--- config.mk ---
export PLATFORM = ihp-sg13g2
export DESIGN_NAME = decode_pipe
export DESIGN_NICKNAME = d
export VERILOG_FILES = /design/src/rtl/decode_pkg.sv /design/src/rtl/decode_pipe_core.sv /design/src/rtl/decode_pipe.sv
export SDC_FILE = /design/constraint.sdc
export NUM_CORES = 1
export LEC_CHECK = 0
export BUFFER_PORTS_ARGS = -buffer_cell sg13g2_buf_2
export CELL_PAD_IN_SITES_DETAIL_PLACEMENT = 0
export CELL_PAD_IN_SITES_GLOBAL_PLACEMENT = 1
export CORE_AREA = 20 20 83 86
export CTS_BUF_LIST = sg13g2_buf_8
export DETAILED_ROUTE_END_ITERATION = 8
export DIE_AREA = 0 0 103 106
export PLACE_DENSITY = 0.85
export SYNTH_ARGS = -nofsm -noshare
export SYNTH_HDL_FRONTEND = slang
export SYNTH_SLANG_ARGS = --single-unit
--- constraint.sdc ---
create_clock -name clk -period 2.2 [get_ports clk]
set_clock_uncertainty 0.15 [all_clocks]
set_input_delay 0.11 -clock clk [delete_from_list [all_inputs] [get_ports clk]]
set_output_delay 0.11 -clock clk [all_outputs]
set_load 0.02 [all_outputs]
--- src/rtl/decode_pkg.sv ---
// Shared types and elaboration-time checks for the decode pipeline.
package decode_pkg;

   typedef enum logic [1:0] {EMPTY, ONE, TWO} state_t;

   localparam int IN_W_MAX = 8;

   function automatic bit widths_ok(input int in_w, input int out_w);
      return (in_w >= 1) && (in_w <= IN_W_MAX) && (out_w >= 2) && (out_w <= (1 << in_w));
   endfunction

endpackage

--- src/rtl/decode_pipe_core.sv ---
// Combinational binary code -> one-hot (or thermometer with DECODE_THERMO_EN) plus range error.
module decode_core #(
   parameter int IN_W  = 3,
   parameter int OUT_W = 8
) (
   input  logic [IN_W-1:0]  code,
`ifdef DECODE_THERMO_EN
   input  logic             thermo,
`endif
   output logic [OUT_W-1:0] y,
   output logic             err
);

   // One extra bit so OUT_W == 2**IN_W is representable without aliasing to zero.
   localparam logic [IN_W:0] LIMIT = (IN_W + 1)'(OUT_W);

   logic [IN_W:0] code_x;
   assign code_x = {1'b0, code};

   always_comb begin
      err = (code_x >= LIMIT);
      y   = '0;
      for (int i = 0; i < OUT_W; i++) begin
`ifdef DECODE_THERMO_EN
         y[i] = thermo ? (code_x >= (IN_W + 1)'(i)) : (code_x == (IN_W + 1)'(i));
`else
         y[i] = (code_x == (IN_W + 1)'(i));
`endif
      end
   end

endmodule

--- src/rtl/decode_pipe.sv ---
// Registered decoder with 2-entry skid output stage; in_ready is a flop, independent of out_ready.
// Optional thermometer decode enabled by DECODE_THERMO_EN.
module decode_pipe
   import decode_pkg::*;
#(
   parameter int IN_W  = 3,
   parameter int OUT_W = 8
) (
   input  logic             clk,
   input  logic             rst,
   input  logic             in_valid,
   output logic             in_ready,
   input  logic [IN_W-1:0]  in_data,
`ifdef DECODE_THERMO_EN
   input  logic             in_thermo,
`endif
   output logic             out_valid,
   input  logic             out_ready,
   output logic [OUT_W-1:0] out_y,
   output logic             out_err
);

   generate
      if (!widths_ok(IN_W, OUT_W)) begin : g_bad_widths
         $error("decode_pipe: illegal IN_W/OUT_W combination");
      end
   endgenerate

   typedef struct packed {
      logic [OUT_W-1:0] y;
      logic             err;
   } res_t;

   state_t           state_q, state_d;
   res_t             main_q, main_d;
   res_t             skid_q, skid_d;
   res_t             dec;
   logic             in_ready_q, in_ready_d;
   logic [OUT_W-1:0] dec_y;
   logic             dec_err;
   logic             accept;

   decode_core #(
      .IN_W  (IN_W),
      .OUT_W (OUT_W)
   ) u_core (
      .code   (in_data),
`ifdef DECODE_THERMO_EN
      .thermo (in_thermo),
`endif
      .y      (dec_y),
      .err    (dec_err)
   );

   assign dec    = '{y: dec_y, err: dec_err};
   assign accept = in_valid && in_ready_q;

   always_comb begin
      state_d = state_q;
      main_d  = main_q;
      skid_d  = skid_q;
      case (state_q)
         EMPTY: begin
            if (accept) begin
               state_d = ONE;
               main_d  = dec;
            end
         end
         ONE: begin
            if (accept && out_ready) begin
               main_d = dec;
            end else if (accept) begin
               state_d = TWO;
               skid_d  = dec;
            end else if (out_ready) begin
               state_d = EMPTY;
            end
         end
         TWO: begin
            // in_ready is low here, so no new code can arrive this cycle.
            if (out_ready) begin
               state_d = ONE;
               main_d  = skid_q;
            end
         end
         default: state_d = EMPTY;
      endcase
      in_ready_d = (state_d != TWO);
   end

   always_ff @(posedge clk or posedge rst) begin
      if (rst) begin
         state_q    <= EMPTY;
         main_q     <= '0;
         skid_q     <= '0;
         in_ready_q <= 1'b1;
      end else begin
         state_q    <= state_d;
         main_q     <= main_d;
         skid_q     <= skid_d;
         in_ready_q <= in_ready_d;
      end
   end

   assign in_ready  = in_ready_q;
   assign out_valid = (state_q != EMPTY);
   assign out_y     = main_q.y;
   assign out_err   = main_q.err;

endmodule
==> results.yml, run 1 <==
pwr:
  cellPowerDensity_mw_per_mm2: 588
  peakVddDrop_uv: 3420
  total_power_mw: 1.13
  p_leak_nw: 127
detailed_routing:
  via_per_inst: 5.64
  wl_per_cell_um: 22.8
  postRouteAntennaNets: 0
  dr.first_iter.drc_count: 38
  dr.pass1.iters: 3
  vias: 604
  drt_wl_total_um: 2440
  remaining_drc_errors: 0
clocking:
  root_buffer: "buf_8"
  cts_tree: "built"
  clk_path_buf_depth: 2
  clk_transition_reported_paths_ns: 0.02
  postCtsSetupRepairBufs: 0
  cts_made_buffers: 5
  h-tree-depth: 2
  cts_resized: 0
  insertion_delay_ns: 0.14
  cts_num_sinks: 19
floorplan:
  die_w_um: 103
  placeableCoreArea_mm2: 0.00377
  io_pins: 18
  tapCellCount: 0
  num_rows: 16
  dieArea_mm2: 0.0109
  die_h_um: 106
  start_util_pct: 43.6
sta:
  tns_ns: 0
  drv_fanout: 0
  max_freq_ghz: 0.736
  drv_slew: 0
  worst_pin_slew_ns: 0.261
  setup_viol: 0
  relSlewSlack_pct: 89.6
  rsz0062_at_grt: "false"
  hold_viol_final: 0
  finalCriticalPeriod_ns: 1.36
  final.period_utilization_pct: 61.7
  worst_slack_ns: 0.842
critical_path:
  crit_family: "buffers and inverters"
  end_kind: "flop"
  crit_chain: "dlygate4sd3_1, buf_2, nor2b_1, nand3b_1, buf_1, o21ai_1"
  cp_slowest_cell: "dlygate4sd3_1"
  path_max_fanout: 8
  crit_arrival_ns: 1.21
  crit_type: "in2reg"
  path_buf_inv: 3
  required_ns: 2.05
  slowest_delay_ns: 0.36
  worst_setup_path_start_kind: "input pin"
finish:
  nFillCells: 210
  diodes: 0
  drive_above_1_share_pct: 22.4
  layout_common_cells: "dfrbpq_1 (19), mux2_1 (16), buf_2 (16)"
  area_growth_pct: 17.2
  final_common_cell: "dfrbpq_1"
  nets: 115
synthesis:
  yosys_warnings: 1
  synth-main-ff-cell: "dfrbpq_1"
  avgSynthCellArea_um2: 19.8
  synthCells: 83
  synth_area_mm2: 0.00165
  ys_seq_area_share_pct: 56.6
  synth_seq_cells: 19
  syn-num-nets: 90
  synth_cell_types: 19
place:
  io_buffers: 16
  pre_cts_slack_ns: 0.977
  place.gp.congestion: 0.469
  hpwl_um: 1880
global_route:
  antenna_found_initial: 0
  grt_pass1_vias: 655
  grt_pass1_wl_um: 3970
  grt_max_degree: 9
  grt_overflow_total: 0
  grt_use_total_pct: 3.49
outcome:
  status: "finished clean"
run:
  maxCapViolations: 0
worst_hold_path:
  hold_class: "in2reg"
==> power breakdown <==
group	total, mW	switching, mW	internal, mW
Sequential	0.649	0.0342	0.615
Clock	0.253	0.0843	0.168
Combinational	0.232	0.113	0.119
==> cell families (layout without fill, tap and decap cells) <==
kind of cell           after synthesis  after routing  synth area share, %
AND/OR/NAND/NOR                     27             27                 15.1
AO/OA/AOI/OAI                       12             12                 6.72
other                                1              1                0.441
multiplexers                        16             16                 17.6
flip-flops                          19             19                 56.6
buffers and inverters                8             32                 3.53
==> registers in the layout, indices dropped and copies added, names as in the netlist <==
| name | cells |
|---|---|
| in_ready | 1 |
| skid_q | 8 |
| state_q | 2 |
| out_y | 8 |
==> metal layers <==
layer	vias to the layer above	global-route usage, %	share of wire (%)	routed length, µm
Metal2	255	9.33	58	1410
Metal4	0	0	0.98	24
Metal5	-	0	0	0
Metal3	2	5.23	41	1010
Metal1	347	-	-	-
==> stage by stage <==
step           hold WS, ns  instances  utilization, %  area [µm²]
6_report            0.0655        107            51.1        1930
2_1_floorplan       0.0159         83               -        1650
3_3_place_gp         0.124        100            47.4        1790
4_1_cts             0.0620        107            51.1        1930
5_1_grt             0.0920        107            51.1        1930
3_5_place_dp         0.130        100            47.4        1790
==> cells in the mapped netlist, types with 2 or more instances <==
cell type	count	area, µm²
mux2_1	16	290
nor2_1	3	21.8
o21ai_1	9	81.6
nand2_1	8	58.1
nand3_1	3	27.2
dfrbpq_1	19	931
nand3b_1	3	38.1
inv_1	5	27.2
nor2b_2	2	25.4
nor3_1	3	27.2
a21oi_1	2	18.1
nor2b_1	3	27.2
==> tightest hold or removal path: stages <==
cell and delay (ns):
buf_2 0.08, nand3b_1 0.07, o21ai_1 0.06
==> final timing paths <==
path	from	endpoint	slack, ns	cells past startpoint
setup reg to reg	state_q[1]	out_y[0]	0.98	4
max in group asynchronous	rst	out_y[2]	1.51	3
hold / removal	in_data[1]	skid_q[4]	0.07	3
setup / recovery	out_ready	skid_q[7]	0.84	6
min in group asynchronous	rst	out_y[7]	0.09	2
hold reg to reg	skid_q[5]	skid_q[5]	0.14	2
==> final cells by class <==
class	count	area, µm²	share of cell area (%)
inverter	5	27.2	1.41
sequential	19	931	48.3
clock inverter	1	5.44	0.282
clock buffer	5	118	6.11
multi-input combinational	55	650	33.7
tie	1	7.26	0.376
timing repair buffer	21	191	9.88
==> what timing repair did <==
item / in CTS / in global routing
hold endpoints to repair: 2 / 0
endpoints found under the setup margin: 0 / 0
hold buffers: 1 / 0
Power figures use the tool's default switching activity.
==> inputs of run 2 (changes only) <==
==> constraint.sdc (replaced) <==
create_clock -name clk -period 1.25 [get_ports clk]
set_clock_uncertainty 0.15 [all_clocks]
set_input_delay 0.0625 -clock clk [delete_from_list [all_inputs] [get_ports clk]]
set_output_delay 0.0625 -clock clk [all_outputs]
set_load 0.02 [all_outputs]
==> run 2 against run 1 <==
  * First-iteration DRC count decreased by 37%
  * Largest power group unchanged
  * Sequential power grew 77%
  * Cell area up 1.4%
  * Largest cell class unchanged
  * Critical endpoint is now out_y[7]
  * Non-clock buffer count is 3 higher
  * Register-to-register slack worse by 0.85 ns
  * Global-route usage increased by 0.41 points
  * Clock power increased by 79%
  * Highest routed layer unchanged
  * Combinational power increased by 80%
  * Core utilization increased by 0.72 points
  * Die area stayed put
==> results.yml, run 2 (synthesis gave the netlist of run 1 again) <==
outcome:
  status: "finished clean"
critical_path:
  timing.rr.end: "out_y[7]"
  reg2reg_setup_slack_ns: 0.13
  crit_type: "in2reg"
  end_kind: "flop"
  cp.depth: 5
  path_max_fanout: 8
  crit_chain: "dlygate4sd3_1, buf_2, a22oi_1, nand2_2, mux2_1"
  r2r-start: "state_q[1]"
  required_ns: 1.12
  crit_arrival_ns: 1.02
  worst_setup_path_start_kind: "input pin"
  r2r_cells: 6
  cp_slowest_cell: "dlygate4sd3_1"
  crit_family: "buffers and inverters"
  path_buf_inv: 2
  slowest_delay_ns: 0.36
worst_hold_path:
  hold_path_end: "skid_q[4]"
  min_from: "in_data[1]"
  hold_class: "in2reg"
  min_path_cells: 3
clocking:
  clk_path_buf_depth: 2
  insertion_delay_ns: 0.14
  cts_num_sinks: 19
  clk_transition_reported_paths_ns: 0.03
  cts_tree: "built"
  cts_made_buffers: 5
  h-tree-depth: 2
  root_buffer: "buf_8"
sta:
  drv_slew: 0
  relSlewSlack_pct: 91.8
  finalCriticalPeriod_ns: 1.15
  drv_fanout: 0
  hold_viol_final: 0
  setup_viol: 0
  tns_ns: 0
  max_freq_ghz: 0.868
  final.period_utilization_pct: 92.1
  hold_ws_ns: 0.0216
  worst_pin_slew_ns: 0.205
  rsz0062_at_grt: "false"
  worst_slack_ns: 0.0985
floorplan:
  tapCellCount: 0
  dieArea_mm2: 0.0109
  start_util_pct: 43.6
  die_h_um: 106
  num_rows: 16
  placeableCoreArea_mm2: 0.00377
  io_pins: 18
  die_w_um: 103
place:
  place.gp.congestion: 0.469
  io_buffers: 16
  hpwl_um: 2110
  pre_cts_slack_ns: 0.156
  dp.cells: 103
detailed_routing:
  postRouteAntennaNets: 0
  drt_wl_total_um: 2740
  dr.first_iter.drc_count: 24
  wl_per_cell_um: 24.9
  vias: 652
  dr.pass1.iters: 4
  remaining_drc_errors: 0
  via_per_inst: 5.93
finish:
  layout_common_cells: "dfrbpq_1 (19), buf_2 (19), mux2_1 (16)"
  area_growth_pct: 18.9
  diodes: 0
  drive_above_1_share_pct: 24.5
  seq_area_um2: 931
  nets: 118
  multiInputGateArea_um2: 650
  nFillCells: 222
  finalNonFillerCells: 110
global_route:
  antenna_found_initial: 0
  grt.metal4_usage_pct: 0
  grt_use_metal2_pct: 10.5
  busiest_layer: "Metal2"
  grt_max_degree: 9
  grtUsagemetal3_pct: 5.79
  grt_pass1_wl_um: 4440
  grt_use_total_pct: 3.90
  grt_pass1_vias: 717
  grt_overflow_total: 0
pwr:
  p_leak_nw: 123
  peakVddDrop_uv: 6430
  total_power_mw: 2.02
  cellPowerDensity_mw_per_mm2: 1030
run:
  maxCapViolations: 0
[run 2: cell count changes in the layout (fill, tap and decap cells not counted)]
cell and delta:
buf_2 +3
[run 2: worst max-delay path by stage]
stage                           from   endpoint  slack [ns]
final                      out_ready   out_y[7]         0.1
after global routing       out_ready  skid_q[1]        0.01
after CTS                  out_ready  skid_q[1]        0.05
after detailed placement  state_q[1]   out_y[7]        0.16
after global placement    state_q[0]  skid_q[1]        0.20
after floorplan           state_q[1]   out_y[0]        0.19
[run 2: power by group]
part	switching, mW	total, mW	internal, mW
Clock	0.157	0.453	0.296
Sequential	0.0652	1.15	1.08
Combinational	0.203	0.418	0.215
[run 2: final cells by class]
class | instances | area share [%]
Multi-Input combinational cell | 55 | 33.2
Timing Repair Buffer | 24 | 11.1
Tie cell | 1 | 0.371
Clock inverter | 1 | 0.278
Sequential cell | 19 | 47.6
Inverter | 5 | 1.39
Clock buffer | 5 | 6.03
[run 2: metal layers]
layer	wire, µm	vias up
Metal1	-	355
Metal2	1520	291
Metal3	1180	6
Metal4	42	0
Metal5	0	-
[run 2: stage by stage]
stage / utilization [%] / area (µm²)
2_1_floorplan: - / 1650
3_3_place_gp: 48.1 / 1810
3_5_place_dp: 48.1 / 1810
4_1_cts: 51.8 / 1950
5_1_grt: 51.8 / 1960
6_report: 51.8 / 1960
[run 2: worst reg2reg max path: cells and delay by family, from the launching register on]
kind	cells	stage delay (ns)
AOI/OAI and AO/OA	1	0.04
buffers and inverters	2	0.25
DFF	1	0.23
muxes	1	0.11
and+or+nand+nor	2	0.22
[run 2: what timing repair did]
item,CTS,global route
endpoints found under the hold margin,2,0
endpoints found under the setup margin,0,5
setup buffers,0,0
hold buffers,1,0
gates resized for setup,0,1
==> inputs of run 3 (changes only) <==
--- a/config.mk
+++ b/config.mk
@@ -12,7 +12,8 @@
 export CTS_BUF_LIST = sg13g2_buf_8
 export DETAILED_ROUTE_END_ITERATION = 8
 export DIE_AREA = 0 0 103 106
-export PLACE_DENSITY = 0.85
+export PLACE_DENSITY_LB_ADDON = 0.1
+export SLEW_MARGIN = 30
 export SYNTH_ARGS = -nofsm -noshare
 export SYNTH_HDL_FRONTEND = slang
 export SYNTH_SLANG_ARGS = --single-unit
==> run 3 against run 2 <==
  * Worst setup slack worse by 0.015 ns
  * Sequential share of layout area grew 0.27 points
  * Largest cell class unchanged
  * Sequential power about the same
  * Non-clock buffer count shrank 1
  * Routed wire length is 3.1% lower
  * Largest power group unchanged
  * Highest routed layer unchanged
==> results.yml, run 3 (synthesis gave the netlist of run 1 again) <==
pwr:
  netSwitchingFraction_pct: 20.8
  p_leak_nw: 124
  cellPowerDensity_mw_per_mm2: 1030
  pwr-share-seq_pct: 57.1
  clkPwrFrac_pct: 22.4
  internal-power_mw: 1.59
  power.switching_mw: 0.418
  peakVddDrop_uv: 4360
  pwr-share-comb_pct: 20.5
clocking:
  clk_path_buf_depth: 2
  cts_num_sinks: 19
  clk_transition_reported_paths_ns: 0.02
  cts_made_buffers: 5
  postCtsSetupRepairBufs: 0
  h-tree-depth: 2
  cts_tree: "built"
  insertion_delay_ns: 0.14
  root_buffer: "buf_8"
critical_path:
  startpoint: "out_ready"
  r2r-start: "state_q[1]"
  worst_setup_path_start_kind: "input pin"
  crit_arrival_ns: 1.04
  crit_chain: "dlygate4sd3_1, buf_2, a22oi_1, nand2_2, mux2_1"
  end_kind: "flop"
  path_buf_inv: 2
  path_max_fanout: 8
  reg2reg_setup_slack_ns: 0.12
  timing.rr.end: "out_y[2]"
  crit_family: "buffers and inverters"
  cp_slowest_cell: "dlygate4sd3_1"
  slowest_delay_ns: 0.36
  r2r_cells: 4
  crit_type: "in2reg"
  required_ns: 1.12
finish:
  area_growth_pct: 18.2
  layout_common_cells: "dfrbpq_1 (19), buf_2 (17), mux2_1 (16)"
  drive_above_1_share_pct: 22.9
  nets: 117
  diodes: 0
  final_area_mm2: 0.00195
  nFillCells: 221
  finalNonFillerCells: 109
  final_common_cell: "dfrbpq_1"
detailed_routing:
  via_per_inst: 5.93
  wl_per_cell_um: 24.4
  vias: 646
  dr.first_iter.drc_count: 19
  remaining_drc_errors: 0
  dr.pass1.iters: 4
  drt_wl_total_um: 2660
  postRouteAntennaNets: 0
sta:
  rsz0062_at_grt: "false"
  finalCriticalPeriod_ns: 1.17
  hold_ws_ns: 0.0102
  drv_slew: 0
  tns_ns: 0
  final.period_utilization_pct: 93.3
  drv_fanout: 0
  worst_pin_slew_ns: 0.184
  worst_slack_ns: 0.0834
  relSlewSlack_pct: 92.7
  max_freq_ghz: 0.857
  setup_viol: 0
  hold_viol_final: 0
floorplan:
  die_h_um: 106
  io_pins: 18
  dieArea_mm2: 0.0109
  tapCellCount: 0
  start_util_pct: 43.6
  placeableCoreArea_mm2: 0.00377
  die_w_um: 103
  num_rows: 16
worst_hold_path:
  min_path_cells: 3
  hold_class: "in2reg"
  min_from: "in_data[1]"
  hold_path_end: "skid_q[4]"
place:
  place.gp.congestion: 0.477
  io_buffers: 16
  dpl_cell_area_mm2: 0.00181
  dp.cells: 102
  hpwl_um: 2010
  pre_cts_slack_ns: 0.130
outcome:
  status: "finished clean"
global_route:
  antenna_found_initial: 0
  grt_pass1_wl_um: 4310
  grt_max_degree: 9
  grt_use_total_pct: 3.86
  grt_overflow_total: 0
  grt_pass1_vias: 672
run:
  maxCapViolations: 0
==> run 3: power groups by stage <==
stage / Combinational [mW] / Sequential [mW] / Clock [mW]
after floorplan: 0.254 / 1.18 / 0
after global placement: 0.415 / 1.15 / 0
after detailed placement: 0.418 / 1.15 / 0
final: 0.412 / 1.15 / 0.449
after global routing: 0.453 / 1.16 / 0.488
after CTS: 0.423 / 1.15 / 0.462
==> run 3: metal layers <==
layer   global-route usage, %  routed length, µm
Metal5                      0                  0
Metal4                      0                 28
Metal3                   5.76               1170
Metal2                   10.4               1460
==> run 3: worst max path at each step <==
stage / depth (start not counted) / endpoint / slack (ns)
global placement: 4 / out_y[0] / 0.17
finish: 5 / out_y[2] / 0.08
global route: 6 / skid_q[7] / 0.02
CTS: 5 / out_y[6] / 0.08
detailed placement: 4 / out_y[2] / 0.13
floorplan: 4 / out_y[0] / 0.19
==> run 3: layout make-up <==
cell class,count,area [µm²],share of cell area (%)
tie,1,7.26,0.373
multi-input combinational,55,650,33.4
sequential,19,931,47.9
timing repair buffer,23,207,10.6
inverter,5,27.2,1.40
clock buffer,5,118,6.06
clock inverter,1,5.44,0.280
==> run 3: timing repair <==
| item | 4_1_cts | 5_1_grt |
|---|---|---|
| hold buffers | 1 | 0 |
| endpoints found under the hold margin | 2 | 0 |
| resized for setup | 0 | 0 |
| endpoints found under the setup margin | 0 | 0 |
==> run 3: metrics by stage <==
| step | utilization [%] | power [mW] |
|---|---|---|
| after floorplan | - | 1.43 |
| after global placement | 47.8 | 1.57 |
| after detailed placement | 47.8 | 1.57 |
| after CTS | 51.5 | 2.03 |
| after global routing | 51.5 | 2.10 |
| final | 51.5 | 2.01 |
==> run 3: worst register-to-register path, delay by kind of cell (launching register included) <==
family,cells,stage delay (ns)
mux,2,0.30
flops,1,0.22
simple gates,1,0.17
buf+inv,1,0.16
